**config.mk**
```make
export PLATFORM = ihp-sg13g2
export DESIGN_NAME = ram_arb_rr
export DESIGN_NICKNAME = d
export VERILOG_FILES = /design/src/rtl/ram_arb_pkg.sv /design/src/rtl/ram_arb_rr_pick3.sv /design/src/rtl/ram_arb_rr.sv
export SDC_FILE = /design/constraint.sdc
export NUM_CORES = 1
export LEC_CHECK = 0
export ABC_CLOCK_PERIOD_IN_PS = 1480
export BUFFER_PORTS_ARGS = -buffer_cell sg13g2_buf_2
export CELL_PAD_IN_SITES_DETAIL_PLACEMENT = 0
export CELL_PAD_IN_SITES_GLOBAL_PLACEMENT = 1
export CORE_ASPECT_RATIO = 1.4
export CORE_MARGIN = 20
export CORE_UTILIZATION = 23
export DETAILED_ROUTE_END_ITERATION = 8
export HOLD_SLACK_MARGIN = 0.12
export PLACE_DENSITY_LB_ADDON = 0.05
export SYNTH_ARGS = -nofsm -noshare
export SYNTH_HDL_FRONTEND = slang
export SYNTH_SLANG_ARGS = --single-unit
```
**constraint.sdc**
```tcl
create_clock -name wb_clk -period 1.48 [get_ports wb_clk]
set_clock_uncertainty 0.2 [all_clocks]
set_input_delay 0.296 -clock wb_clk [delete_from_list [all_inputs] [get_ports wb_clk]]
set_output_delay 0.296 -clock wb_clk [all_outputs]
set_load 0.05 [all_outputs]
```
**src/rtl/ram_arb_pkg.sv**
```systemverilog
// Shared encodings for the three-requester round-robin RAM arbiter.
// Holds the FSM states, the "no owner" grant code and the ring step helper.
package ram_arb_pkg;

    localparam int NUM_REQ = 3;
    localparam logic [1:0] GRANT_NONE = 2'd3;

    typedef enum logic [1:0] {
        ST_IDLE    = 2'd0,
        ST_BUSY    = 2'd1,
        ST_RECOVER = 2'd2
    } arb_state_e;

    // Step around the 0->1->2->0 ring; an out-of-range index restarts at 0.
    function automatic logic [1:0] rr_next(input logic [1:0] idx);
        case (idx)
            2'd0:    rr_next = 2'd1;
            2'd1:    rr_next = 2'd2;
            default: rr_next = 2'd0;
        endcase
    endfunction

endpackage

```
**src/rtl/ram_arb_rr_pick3.sv**
```systemverilog
// Combinational round-robin picker: first asserted request after 'last'.
// Returns GRANT_NONE when nobody is requesting.
module rr_pick3
    import ram_arb_pkg::*;
(
    input  logic [2:0] req,
    input  logic [1:0] last,
    output logic [1:0] win
);

    logic [1:0] first_s;
    logic [1:0] second_s;
    logic [1:0] third_s;

    // Search order starts one past the previous owner and wraps.
    always_comb begin
        first_s  = rr_next(last);
        second_s = rr_next(first_s);
        third_s  = rr_next(second_s);
        if (req[first_s]) begin
            win = first_s;
        end else if (req[second_s]) begin
            win = second_s;
        end else if (req[third_s]) begin
            win = third_s;
        end else begin
            win = GRANT_NONE;
        end
    end

endmodule

```
**src/rtl/ram_arb_rr.sv**
```systemverilog
// Three-port round-robin arbiter in front of a single shared RAM port,
// with a per-transfer wait timeout that errors the owner and parks in RECOVER.
module ram_arb_rr
    import ram_arb_pkg::*;
#(
    parameter int WIDTH   = 10,
    parameter int TIMEOUT = 15
) (
    input  logic             wb_clk,
    input  logic             wb_rst,

    input  logic             p0_cyc,
    input  logic             p0_we,
    input  logic [3:0]       p0_sel,
    input  logic [WIDTH-1:0] p0_adr,
    input  logic [31:0]      p0_dat,
    output logic             p0_ack,
    output logic             p0_err,
    output logic [31:0]      p0_rdt,

    input  logic             p1_cyc,
    input  logic             p1_we,
    input  logic [3:0]       p1_sel,
    input  logic [WIDTH-1:0] p1_adr,
    input  logic [31:0]      p1_dat,
    output logic             p1_ack,
    output logic             p1_err,
    output logic [31:0]      p1_rdt,

    input  logic             p2_cyc,
    input  logic             p2_we,
    input  logic [3:0]       p2_sel,
    input  logic [WIDTH-1:0] p2_adr,
    input  logic [31:0]      p2_dat,
    output logic             p2_ack,
    output logic             p2_err,
    output logic [31:0]      p2_rdt,

    output logic             x_cyc,
    output logic             x_we,
    output logic [3:0]       x_sel,
    output logic [WIDTH-1:0] x_adr,
    output logic [31:0]      x_dat,
    input  logic             x_ack,
    input  logic [31:0]      x_rdt,

    output logic [1:0]       grant
);

    localparam logic [7:0] WAIT_LAST = 8'(TIMEOUT - 1);

    arb_state_e       state_q, state_d;
    logic [1:0]       owner_q, owner_d;
    logic [1:0]       last_q, last_d;
    logic [7:0]       wait_q, wait_d;

    logic [2:0]       cyc_s;
    logic [1:0]       win_s;
    logic             own_cyc_s;
    logic             own_we_s;
    logic [3:0]       own_sel_s;
    logic [WIDTH-1:0] own_adr_s;
    logic [31:0]      own_dat_s;
    logic [2:0]       own_oh_s;
    logic             busy_s;
    logic             timeout_s;
    logic             resp_live_s;
    logic [2:0]       ack_vec_s;
    logic [2:0]       err_vec_s;
    logic [31:0]      rdt_s;

    assign cyc_s = {p2_cyc, p1_cyc, p0_cyc};

    rr_pick3 u_pick (
        .req  (cyc_s),
        .last (last_q),
        .win  (win_s)
    );

    // Select the current owner's request fields.
    always_comb begin
        case (owner_q)
            2'd0: begin
                own_cyc_s = p0_cyc;
                own_we_s  = p0_we;
                own_sel_s = p0_sel;
                own_adr_s = p0_adr;
                own_dat_s = p0_dat;
            end
            2'd1: begin
                own_cyc_s = p1_cyc;
                own_we_s  = p1_we;
                own_sel_s = p1_sel;
                own_adr_s = p1_adr;
                own_dat_s = p1_dat;
            end
            2'd2: begin
                own_cyc_s = p2_cyc;
                own_we_s  = p2_we;
                own_sel_s = p2_sel;
                own_adr_s = p2_adr;
                own_dat_s = p2_dat;
            end
            default: begin
                own_cyc_s = 1'b0;
                own_we_s  = 1'b0;
                own_sel_s = 4'd0;
                own_adr_s = {WIDTH{1'b0}};
                own_dat_s = 32'd0;
            end
        endcase
    end

    assign busy_s    = (state_q == ST_BUSY);
    // An ack in the same cycle as the limit wins over the timeout.
    assign timeout_s = busy_s && !x_ack && (wait_q == WAIT_LAST);

    // State register with synchronous reset.
    always_ff @(posedge wb_clk) begin
        if (wb_rst) begin
            state_q <= ST_IDLE;
            owner_q <= 2'd0;
            last_q  <= 2'd2;
            wait_q  <= 8'd0;
        end else begin
            state_q <= state_d;
            owner_q <= owner_d;
            last_q  <= last_d;
            wait_q  <= wait_d;
        end
    end

    // Next-state logic: grant, hold, release, timeout and recovery.
    always_comb begin
        state_d = state_q;
        owner_d = owner_q;
        last_d  = last_q;
        wait_d  = wait_q;
        case (state_q)
            ST_IDLE: begin
                if (|cyc_s) begin
                    state_d = ST_BUSY;
                    owner_d = win_s;
                    wait_d  = 8'd0;
                end else begin
                    state_d = ST_IDLE;
                end
            end
            ST_BUSY: begin
                if (timeout_s) begin
                    state_d = ST_RECOVER;
                end else if (!own_cyc_s) begin
                    state_d = ST_IDLE;
                    last_d  = owner_q;
                end else if (x_ack) begin
                    wait_d = 8'd0;
                end else begin
                    wait_d = wait_q + 8'd1;
                end
            end
            ST_RECOVER: begin
                if (!own_cyc_s) begin
                    state_d = ST_IDLE;
                    last_d  = owner_q;
                end else begin
                    state_d = ST_RECOVER;
                end
            end
            default: begin
                state_d = ST_IDLE;
            end
        endcase
    end

    // Output logic: shared-port drive, per-port responses and grant code.
    always_comb begin
        if (busy_s) begin
            x_cyc = 1'b1;
            x_we  = own_we_s;
            x_sel = own_sel_s;
            x_adr = own_adr_s;
            x_dat = own_dat_s;
        end else begin
            x_cyc = 1'b0;
            x_we  = 1'b0;
            x_sel = 4'd0;
            x_adr = {WIDTH{1'b0}};
            x_dat = 32'd0;
        end

        // Responses are suppressed while reset is asserted so an aborted
        // transfer never reports completion or error.
        resp_live_s = busy_s && !wb_rst;
        own_oh_s    = 3'b001 << owner_q;
        ack_vec_s   = {3{resp_live_s && x_ack}} & own_oh_s;
        err_vec_s   = {3{timeout_s && !wb_rst}} & own_oh_s;
        if ((|ack_vec_s) && !own_we_s) begin
            rdt_s = x_rdt;
        end else begin
            rdt_s = 32'd0;
        end

        p0_ack = ack_vec_s[0];
        p1_ack = ack_vec_s[1];
        p2_ack = ack_vec_s[2];
        p0_err = err_vec_s[0];
        p1_err = err_vec_s[1];
        p2_err = err_vec_s[2];
        p0_rdt = ack_vec_s[0] ? rdt_s : 32'd0;
        p1_rdt = ack_vec_s[1] ? rdt_s : 32'd0;
        p2_rdt = ack_vec_s[2] ? rdt_s : 32'd0;

        case (state_q)
            ST_BUSY:    grant = owner_q;
            ST_RECOVER: grant = owner_q;
            default:    grant = GRANT_NONE;
        endcase
    end

endmodule

```
==> results list, run 1 <==
* Slew margin rel.: 92.30%
- At the end of routability-driven placement, the weighted congestion stood at 0.6687.
- Synthesis inferred 14 register bits.
- Global routing used 10.60% of the available tracks.
- Dividing the detail-routed wire length by the instance count gives 35.96 microns.
- Summing every instance area after synthesis gives 4861 sq um.
* Leak: 712.2 nW
* Aggregate negative setup slack: -30910 ps
- Clock tree from TritonCTS: built
* Final worst hold slack: 155.7 ps
- Post-synth top cells: 104 x sg13g2_and2_1, 62 x sg13g2_nor2_1, 56 x sg13g2_mux2_1
* Nets@finish: 991
- For this run, the number of Yosys warnings is 1.
- The worst hold path was traced through 2 stages.
- For this run, the top clock speed supported by timing is 546.2 MHz.
- Global routing finished with a remaining overflow of 0.
* Pre-CTS worst setup slack: -300.9 ps
- H-tree Lvls: 1
- Crit start category: flop
- Total vias in the final route: 4392
- Including well taps, the total number of placed cells is 782.
- Number of well-tap cells placed: 0
- Each instance of the synthesized netlist takes up on average 12.37 sq um.
- Total power of the final layout: 2.408 mW
- Power density over the cells: 198.1 nW/um^2
- 0 antenna diodes ended up in the layout.
- Max-slew violation count: 0
- Horizontal die dimension: 162.9 microns
- Worst voltage drop across the vdd grid: 3.058 mV
- The worst hold path begins at last_q[1]$_SDFFE_PP1P_.
- For hold timing, the worst endpoint is last_q[1]$_SDFFE_PP1P_.
- Distinct cell type count of the synthesized netlist: 32
- The largest total area in the synthesized netlist belongs to sg13g2_mux2_1.
- Entering global routing, the biggest net connects 9 pins.
- Fill cells in the final layout number 1043.
- Wire length after detailed routing: 29.13 mm
- Critical path peak fanout: 3
* Minimum period implied by the final worst setup slack: 1831 ps
* Worst r2r path cells: 7
* Rows: 44
* Later-pin clock latency in the skew report: 130 ps
- Among all cell types in the netlist, the one instantiated most often is sg13g2_and2_1.
- Summing the sequential cell areas from Yosys gives 14.11% of the chip area.
- The share of synthesized area in the top cell type comes to 20.91%.
- The area growth from synthesis to layout is 150.1%.
- The cell sitting at the root of the clock tree is a sg13g2_buf_8.
* Drt initial violations: 269
- After detailed routing, the number of remaining DRC violations is 0.
* Initial antenna violation count: 0
- Worst-Margin Slew: 193.1 ps
- Final worst setup slack: -350.8 ps
- Area of the die: 34530 sq um
- Data arrival time at the worst-slack endpoint: 1330 ps
- Worst r2r src: owner_q[1]$_SDFFE_PP0P_
* Min-delay worst type: reg -> reg
- Type of the worst setup path: reg -> out
* Number of vias per cell: 5.422
- Residual antenna-violating net count after detailed routing: 0
- The setup check on the worst reg-to-reg path leaves a slack of 30 ps.
- Global-route wire length before repair: 39.27 mm
* Violated checks: setup timing
* Startpoint of the worst setup timing path: state_q[1]$_SDFFE_PP0P_
- The worst register-to-register path ends at wait_q[7]$_SDFFE_PP0P_.
- The floorplan step defined a core boundary enclosing 20360 sq um.
* Initial cell density of the core: 23.88%
* Max-fanout violation count: 0
- Setup violations remaining at the end of the flow were counted as 146.
* Final std cells w/o fill: 810
- Data on the critical path is required at its endpoint by 980 ps.
- Number of buffers inserted during clock tree synthesis: 3
* Dominant cells by area after synthesis: sg13g2_mux2_1 21%, sg13g2_and2_1 19%, sg13g2_dfrbpq_1 14%
- The clock passes through at most 2 buffers.
- Clock-pin transition on the worst setup and hold timing paths: 30 ps
- After layout, the worst path uses 123.7% of the clock period.
* Post-synthesis cell count: 393
- Hold Fails Final Rpt: 0
- The worst setup path is captured at an output port.
- Post-synth top flop: sg13g2_dfrbpq_1
- During placement, the flow inserted port buffers numbering 330.
- Counting every sink on the clock net gives 14.
* Vias in the first global route: 4417
* DIE HEIGHT: 212.0 microns
* Result of the run: finished, violations left
- In the final layout, the share of cells above drive strength 1 is 70.86%.
* Max Cap Violations: 0
- For this design the top-level I/O count stands at 331.
- Setup repair after global routing missed its margin: yes
- Before antenna repair, the detailed router went through 4 iterations.
- The wire-length estimate of the detail-placed layout is 22.80 mm.
==> logic make-up after synthesis <==
logic type	Yosys count	synth area share [%]
AOI/OAI and AO/OA	64	13.97
DFF	14	14.11
other	1	0.1494
and+or+nand+nor	213	38.24
buffers and inverters	45	12.62
muxes	56	20.91
==> state kept, by name (all words and copies together) (netlist names) <==
| signal | cells |
|---|---|
| last_q | 2 |
| owner_q | 2 |
| state_q | 2 |
| wait_q | 8 |
==> stage by stage <==
stage	util [%]	instance area, sq um
floorplan	-	5347
CTS	56.80	11560
detailed placement	43.37	8829
global route	59.72	12160
global placement	43.37	8829
finish	59.72	12160
==> power by group <==
part           internal (mW)  switching [mW]
registers              0.529         0.00988
clock network          0.150          0.0926
logic                  0.867           0.759
total                   1.55           0.862
==> per-layer routing <==
layer	GRT usage, %	wire (microns)	vias to the layer above
Metal1	-	-	2178
Metal2	27.69	15530	2081
Metal3	15.78	12500	133
Metal4	0.2483	1099	0
Metal5	0	0	-
==> timing repair <==
item / 4_1_cts / 5_1_grt
pin swaps: 19 / 32
hold buffers: 1 / 0
setup endpoints to repair: 153 / 161
resized for setup: 357 / 46
gates cloned: 0 / 0
setup buffers: 13 / 22
endpoints found under the hold margin: 1 / 0
==> placed cells by master (no fill, tap or decap), drive strengths merged <==
master | netlist | final
buf | 40 | 443
and2 | 104 | 104
nor2 | 62 | 62
mux2 | 56 | 56
a22oi | 47 | 47
tiehi | 1 | 14
dfrbpq | 14 | 14
nor3 | 12 | 12
a21oi | 12 | 12
nand2 | 9 | 9
nand2b | 9 | 9
nand3 | 6 | 6
inv | 5 | 5
o21ai | 3 | 3
or4 | 2 | 2
or2 | 2 | 2
nand4 | 2 | 2
nor2b | 2 | 2
and3 | 2 | 2
nor4 | 1 | 1
a21o | 1 | 1
a221oi | 1 | 1
dlygate4sd3 | 0 | 1
==> area by class of cell <==
cell class	count	area, sq um	area share (%)
repair buffers	441	7249	59.62
multi-input cells	333	4003	32.92
flip-flops and latches	14	687.7	5.656
tie cells	14	101.6	0.8357
clock buffers	3	70.76	0.5820
inverters	5	47.17	0.3880
==> worst max-delay path, stage by stage, from the launching register on <==
cell	delay, ps
sg13g2_dfrbpq_1	180
sg13g2_nand2b_2	150
sg13g2_inv_8	30
sg13g2_nand3_1	120
sg13g2_nor3_2	120
sg13g2_nor2b_2	170
sg13g2_buf_2	130
sg13g2_buf_2	100
sg13g2_and2_2	120
sg13g2_buf_8	90
==> worst max-delay path by stage <==
stage,endpoint,slack [ps]
after floorplan,p0_rdt[10],-430
after global placement,p0_rdt[31],-270
after detailed placement,p0_rdt[8],-300
after CTS,p0_rdt[8],-300
after global routing,p0_rdt[1],-430
final,p0_rdt[31],-350
No activity file was read; power rests on OpenSTA's default activity.
==> inputs of run 2 (changes only) <==
- CORE_ASPECT_RATIO: 1.4 -> 1.75
- CTS_BUF_LIST: not set -> sg13g2_buf_8
==> run 2 against run 1 <==
  * The run still ends with setup timing unresolved
  * Critical path depth unchanged
  * Via count fell by 2.9%
  * Sequential share of layout area is 0.23 points higher
  * Final cell count is 1.2% higher
  * First-iteration DRC count decreased by 21%
  * Cell area down 3.9%
  * Register-to-register slack got worse by 120 ps
  * Utilization shrank 3.3 points
  * Worst hold slack got worse by 10 ps
  * Worst setup slack gained 26 ps
  * Maximum frequency up 1.4%
  * Combinational power decreased by 8%
  * Critical path type unchanged
  * Critical endpoint is now p0_rdt[20]
  * Highest routed layer unchanged
==> results list, run 2 (same netlist as run 1, synthesis figures left out) <==
- The effective utilization at floorplan came to 23.50% (was 23.88%).
- The net count reported at finish was 1001 (was 991).
* Total vias in the final route: 4265 (was 4392)
- WL/cell: 32.52 microns (was 35.96 microns)
- The clock-pin slew on the worst setup and hold paths is 30 ps (about the same).
* Final setup violation count: 154 (was 146)
- The busiest layer in global routing is Metal2 (unchanged).
* Part of the power in the clock network: 10.8% (was 10.1%)
- Metal4 Track Usage GR: 0% (was 0.2483%)
- Setup repair after global routing missed its margin: yes (unchanged).
- Register with the most flip-flops: wait_q (unchanged)
- The flip-flop count of the largest register after layout was 8 (unchanged).
* Wire length after detailed routing: 26.67 mm (was 29.13 mm)
- The remaining design rule violation count was 0 (unchanged).
- The leakage dissipation is 735.5 nW (was 712.2 nW).
- Final std cell area, no fill: 11680 sq um (was 12160 sq um)
- The number of detailed-routing iterations run before antenna repair came to 4 (unchanged).
- The master cell of the clock root buffer was sg13g2_buf_8 (unchanged).
- The most common library cell in the layout ignoring fill and taps was sg13g2_buf_2 (unchanged).
- Metal3 GRT Util: 13.89% (was 15.78%)
- The number of max-fanout violations in the final report is 0 (unchanged).
- The startpoint of the tightest hold check path was last_q[1]$_SDFFE_PP1P_ (unchanged).
- The wire length on Metal4 was 391 microns (was 1.099 mm).
* Initial antenna violation count: 0 (unchanged)
- Total global-route track usage: 9.576% (was 10.60%)
- The total grt overflow is 0 (unchanged).
- Proportion of power drawn by combinational gates: 65.7% (was 67.5%)
- H-tree Lvls: 1 (unchanged)
- Pint: 1.438 mW (was 1.546 mW)
- Max-slew violation count: 0 (unchanged)
* Worst-Margin Slew: 223.5 ps (was 193.1 ps)
* Worst r2r src: owner_q[1]$_SDFFE_PP0P_ (unchanged)
- Rows: 50 (was 44)
- Number of vias per cell: 5.201 (was 5.422)
* Weighted congestion reported at the end of routability-driven placement: 0.5899 (was 0.6687)
* Final std cells w/o fill: 820 (was 810)
- The standard cell core area was 20680 sq um (was 20360 sq um).
* Power density over the cells: 196.0 nW/um^2 (was 198.1 nW/um^2)
- The max-capacitance violation count was 0 (unchanged).
- The share of the cycle needed by the critical path after routing came to 122.0% (was 123.7%).
* Horizontal die dimension: 149.9 microns (was 162.9 microns)
- Violated checks: setup timing (unchanged).
* Final worst setup slack: -325.2 ps (was -350.8 ps)
* Number of well-tap cells placed: 0 (unchanged)
- Result of the run: finished, violations left (unchanged)
* Metal2 wire length: 14.96 mm (was 15.53 mm)
- Syn-to-layout area delta: 140.3% (was 150.1%)
- The Metal2 global-route usage was 25.56% (was 27.69%).
- Hold Fails Final Rpt: 0 (unchanged)
* Startpoint of the worst setup timing path: state_q[1]$_SDFFE_PP0P_ (unchanged)
- Type of the worst setup path: reg -> out (unchanged)
- Crit start category: flop (unchanged)
- The tightest slew margin relative to the limit was 91.09% (was 92.30%).
- Leading cell types in the layout, fill and taps excluded: 222 x sg13g2_buf_2, 153 x sg13g2_buf_8, 96 x sg13g2_and2_2 (was 194 x sg13g2_buf_2, 179 x sg13g2_buf_8, 96 x sg13g2_and2_2).
- Share of power burned in registers: 23.5% (was 22.4%)
- The total half-perimeter wirelength after legalization and detailed placement came to 22.23 mm (was 22.80 mm).
- Placed cells: 801 (was 782)
- The number of buffers between clock root and the deepest sink was 2 (unchanged).
* Residual antenna-violating net count after detailed routing: 0 (unchanged)
- The total die area came to 34820 sq um (was 34530 sq um).
- The area of placed instances came to 8912 sq um (was 8829 sq um).
- The required time of the critical path came to 980 ps (about the same).
* DIE HEIGHT: 232.3 microns (was 212.0 microns)
- Vias in the first global route: 4209 (was 4417)
- The number of antenna repair diodes came to 0 (unchanged).
* Data arrival time at the worst-slack endpoint: 1310 ps (was 1330 ps)
- Proportion of layout cells with a drive suffix above 1: 69.63% (was 70.86%)
- TritonCTS sink count: 14 (unchanged)
* Number of buffers inserted during clock tree synthesis: 3 (unchanged)
* Drt initial violations: 213 (was 269)
* Minimum period implied by the final worst setup slack: 1805 ps (was 1831 ps)
- Later-pin clock latency in the skew report: 130 ps (about the same)
- The class of the tightest hold or removal check is reg -> reg (unchanged).
- Global-route wire length before repair: 35.95 mm (was 39.27 mm)
- Switching share of power: 37.16% (was 35.78%)
- The maximum clock rate came to 554.0 MHz (was 546.2 MHz).
- The worst-case vdd ir drop came to 3.030 mV (was 3.058 mV).
- The maximum number of pins on one net before global-route repair is 9 (unchanged).
* Type of destination of the critical path: output port (unchanged)
- Io pins: 331 (unchanged)
* Net switching power of the design: 0.8508 mW (was 0.8617 mW)
* Routed length on Metal3: 11.31 mm (was 12.50 mm)
* Clock tree from TritonCTS: built (unchanged)
- Port Buf Inserts: 330 (unchanged)
- The maximum fanout count along the critical path is 3 (unchanged).
[run 2: cell types whose count changed in the layout (fill, tap and decap cells not counted), sizes merged]
| cell | change |
|---|---|
| buf | +10 |
[run 2: cell type report]
type                    count  area [sq um]
fillers                  1144          9005
repair buffers            451          6779
multi-input cells         333          3993
flip-flops and latches     14         687.7
tie cells                  14         101.6
clock buffers               3         70.76
inverters                   5         47.17
[run 2: metrics by stage]
step                      hold slack, ps  utilization [%]  setup WS, ps  power [mW]  TNS (ps)
after CTS                          153.9            51.52        -284.6       2.061    -34960
after global placement             96.10            43.09        -268.6       1.739    -25540
after detailed placement           109.4            43.09        -292.5       1.749    -28050
final                              145.5            56.46        -325.2       2.290    -31050
after floorplan                    76.69                -        -426.8       1.264    -19510
after global routing               163.7            56.46        -405.8       2.398    -42610
[run 2: power by group through the flow]
stage | clock network (mW) | logic [mW] | registers, mW
after global placement | 0 | 1.20 | 0.540
after detailed placement | 0 | 1.21 | 0.541
after floorplan | 0 | 0.726 | 0.538
after global routing | 0.271 | 1.59 | 0.538
final | 0.247 | 1.50 | 0.537
after CTS | 0.257 | 1.27 | 0.536
[run 2: routing by layer]
metal,vias to the layer above,share of wire [%]
Metal1,2207,-
Metal2,1978,56
Metal3,80,42
Metal4,0,1.5
Metal5,-,0
[run 2: worst paths after layout]
| check | endpoint | slack [ps] | cells after the start |
|---|---|---|---|
| hold reg to reg | last_q[1]$_SDFFE_PP1P_ | 150 | 2 |
| hold / removal | last_q[1]$_SDFFE_PP1P_ | 150 | 2 |
| setup / recovery | p0_rdt[20] | -330 | 9 |
| setup reg to reg | wait_q[1]$_SDFFE_PP0P_ | -90 | 9 |
[run 2: critical path, stage by stage, from the launching register on]
cell,delay (ps)
sg13g2_dfrbpq_1,170
sg13g2_nand2b_2,140
sg13g2_inv_8,40
sg13g2_nand3_1,120
sg13g2_nor3_2,130
sg13g2_nor2b_2,170
sg13g2_buf_2,120
sg13g2_buf_2,90
sg13g2_and2_2,110
sg13g2_buf_8,90
[run 2: what timing repair did]
action | CTS | global route
hold endpoints to repair | 1 | 0
pin swaps | 6 | 34
gates resized for setup | 231 | 111
endpoints found under the setup margin | 158 | 161
setup buffers | 7 | 15
hold buffers | 1 | 0
==> inputs of run 3 (changes only) <==
- PLACE_DENSITY_LB_ADDON: 0.05 -> 0.1
==> run 3 against run 2 <==
  * The flow still finishes with violations (setup timing)
  * Largest power group unchanged
  * Total power down 5.9%
  * Critical endpoint is now p0_rdt[17]
  * Final cell count down 2.1%
  * Sequential power about the same
  * Utilization down 2.7 points
  * Routed wire length up 3.5%
  * Worst hold slack better by 17 ps
  * Register-to-register slack better by 110 ps
==> results list, run 3 (same netlist as run 1, synthesis figures left out) <==
- Result of the run: finished, violations left (unchanged).
* Violated checks: setup timing (unchanged)
- Data arrival time at the worst-slack endpoint: 1290 ps (was 1310 ps)
* Share of the clock period used by the worst path after layout: 120.5% (was 122.0%)
- Max-fanout violation count: 0 (unchanged)
- The total power of the final layout was 2.155 mW (was 2.290 mW).
- The required time of the critical path was 980 ps (about the same).
- Weighted congestion reported at the end of routability-driven placement: 0.5993 (was 0.5899)
- The combinational fraction of design power was 63.7% (was 65.7%).
* Number of iterations in the first detailed-routing pass: 4 (unchanged)
- The worst-case reg-to-reg path depth came to 8 (was 9).
* Final std cell area, no fill: 11120 sq um (was 11680 sq um)
- Final setup violation count: 149 (was 154)
- The most common library cell in the layout ignoring fill and taps was sg13g2_buf_2 (unchanged).
- The cell count after placement is 797 (was 801).
* Global-route wire length before repair: 38.02 mm (was 35.95 mm)
* Total vias in the final route: 4257 (was 4265)
- TritonCTS sink count: 14 (unchanged)
- The final-report max-slew violation count came to 0 (unchanged).
- Register with the most flip-flops: wait_q (unchanged)
- Total global-route track usage: 10.20% (was 9.576%)
- Power density over the cells: 193.8 nW/um^2 (was 196.0 nW/um^2)
- The leakage dissipation came to 751.0 nW (was 735.5 nW).
- Rows: 50 (unchanged)
- The total die area is 34820 sq um (unchanged).
- WL/cell: 34.38 microns (was 32.52 microns)
- Pint: 1.331 mW (was 1.438 mW)
- Drt initial violations: 241 (was 213)
- The class of the tightest hold or removal check is reg -> reg (unchanged).
- The switching power as a share of total power is 38.20% (was 37.16%).
- Critical path peak fanout: 7 (was 3)
* Root cell of the clock tree: sg13g2_buf_8 (unchanged)
- Horizontal die dimension: 149.9 microns (unchanged)
- The top-level I/O count is 331 (unchanged).
- The number of buffers between clock root and the deepest sink is 2 (unchanged).
- The total half-perimeter wirelength after legalization and detailed placement came to 22.76 mm (was 22.23 mm).
- Hold Fails Final Rpt: 0 (unchanged)
- The net count reported at finish was 984 (was 1001).
- Overflow left after global routing: 0 (unchanged)
* Share of power burned in registers: 24.8% (was 23.5%)
- The final critical-path required period was 1784 ps (was 1805 ps).
- The area growth from synthesis to layout is 128.7% (was 140.3%).
- The final setup slack of the worst path came to -303.8 ps (was -325.2 ps).
- The well tap count was 0 (unchanged).
* Area of placed instances: 8950 sq um (was 8912 sq um)
* Max Cap Violations: 0 (unchanged)
* Standard cell core area: 20680 sq um (unchanged)
- The global-route Metal4 utilization is 0.4264% (was 0%).
* Core Util, Final: 53.75% (was 56.46%)
- The number of antenna violations at the first check in global routing was 0 (unchanged).
- Slew margin rel.: 91.62% (was 91.09%)
- H-tree Lvls: 1 (unchanged)
* Number of buffers inserted during clock tree synthesis: 3 (unchanged)
* Maximum number of pins on one net before global-route repair: 9 (unchanged)
- The relative contribution of the clock network to total power is 11.4% (was 10.8%).
- Wire length after detailed routing: 27.61 mm (was 26.67 mm)
* Number of cells on the worst hold path: 2 (unchanged)
* Global-route layer with the greatest usage: Metal2 (unchanged)
- Port Buf Inserts: 330 (unchanged)
* Type of the worst setup path: reg -> out (unchanged)
- The detailed-route vias per instance is 5.301 (was 5.201).
- The minimum hold slack is 162.2 ps (was 145.5 ps).
* Proportion of layout cells with a drive suffix above 1: 68.74% (was 69.63%)
- Type of destination of the critical path: output port (unchanged)
- Initial cell density of the core: 23.50% (unchanged)
* Max FFs per register: 8 (unchanged)
* Highest attainable clock frequency: 560.6 MHz (was 554.0 MHz)
- The fraction of Metal3 tracks used by global routing is 14.43% (was 13.89%).
- The worst-case vdd ir drop came to 11.28 mV (was 3.030 mV).
- Antenna fix cells: 0 (unchanged)
* Worst-Margin Slew: 210.2 ps (was 223.5 ps)
- The final antenna-violating net count was 0 (unchanged).
* Vias in the first global route: 4412 (was 4209)
* Clock-pin transition on the worst setup and hold timing paths: 30 ps (about the same)
- The Metal2 global-route usage is 27.25% (was 25.56%).
- The source-to-sink clock delay at the later pin of the worst-skew pair is 130 ps (about the same).
* Clock tree from TritonCTS: built (unchanged)
* Final std cells w/o fill: 803 (was 820)
- The remaining design rule violation count is 0 (unchanged).
- Net switching power of the design: 0.8232 mW (was 0.8508 mW)
- Setup repair after global routing missed its margin: yes (unchanged).
- Leading cell types in the layout, fill and taps excluded: 198 x sg13g2_buf_2, 138 x sg13g2_buf_8, 96 x sg13g2_and2_2 (was 222 x sg13g2_buf_2, 153 x sg13g2_buf_8, 96 x sg13g2_and2_2)
- DIE HEIGHT: 232.3 microns (unchanged)
- The element type at the critical path start was a flop (unchanged).
-- run 3: what timing repair did --
action / CTS / global route
endpoints found under the hold margin: 1 / 0
setup buffers: 3 / 2
hold buffers: 1 / 0
pin swaps: 7 / 3
endpoints found under the setup margin: 157 / 160
gates resized for setup: 280 / 8
-- run 3: final cells by class --
class	instances	area, sq um
clock buffers	3	70.76
fillers	1195	9566
inverters	5	45.36
multi-input cells	333	3939
flip-flops and latches	14	685.8
tie cells	14	101.6
repair buffers	434	6276
-- run 3: stage by stage --
stage | worst slack, ps | setup TNS [ps]
after CTS | -274.8 | -28160
after detailed placement | -272.7 | -27440
after global routing | -390.1 | -42480
final | -303.8 | -29240
after global placement | -262.1 | -25620
after floorplan | -426.8 | -19510
-- run 3: routing by layer --
metal	routed length, microns	up-vias
Metal1	-	2161
Metal2	15470	2019
Metal3	11570	77
Metal4	571	0
Metal5	0	-
-- run 3: power groups by stage --
stage	logic (mW)	registers, mW	clock network [mW]
2_1_floorplan	0.726	0.538	0
5_1_grt	1.45	0.536	0.270
4_1_cts	1.35	0.535	0.253
3_3_place_gp	1.23	0.540	0
3_5_place_dp	1.23	0.540	0
6_report	1.37	0.535	0.246
-- run 3: final timing paths --
check,startpoint,to,slack (ps)
worst max-delay path,state_q[1]$_SDFFE_PP0P_,p0_rdt[17],-300
worst min-delay path,last_q[1]$_SDFFE_PP1P_,last_q[1]$_SDFFE_PP1P_,160
worst max register to register,owner_q[1]$_SDFFE_PP0P_,wait_q[3]$_SDFFE_PP0P_,20
worst min register to register,last_q[1]$_SDFFE_PP1P_,last_q[1]$_SDFFE_PP1P_,160
-- run 3: worst max-delay path: stages, from the launching register on --
cell and delay (ps):
sg13g2_dfrbpq_1 170, sg13g2_nand2b_2 150, sg13g2_inv_8 30, sg13g2_nand3_1 100
sg13g2_nor3_2 120, sg13g2_nor2b_2 180, sg13g2_buf_8 120, sg13g2_buf_16 70
sg13g2_and2_2 110, sg13g2_buf_8 90
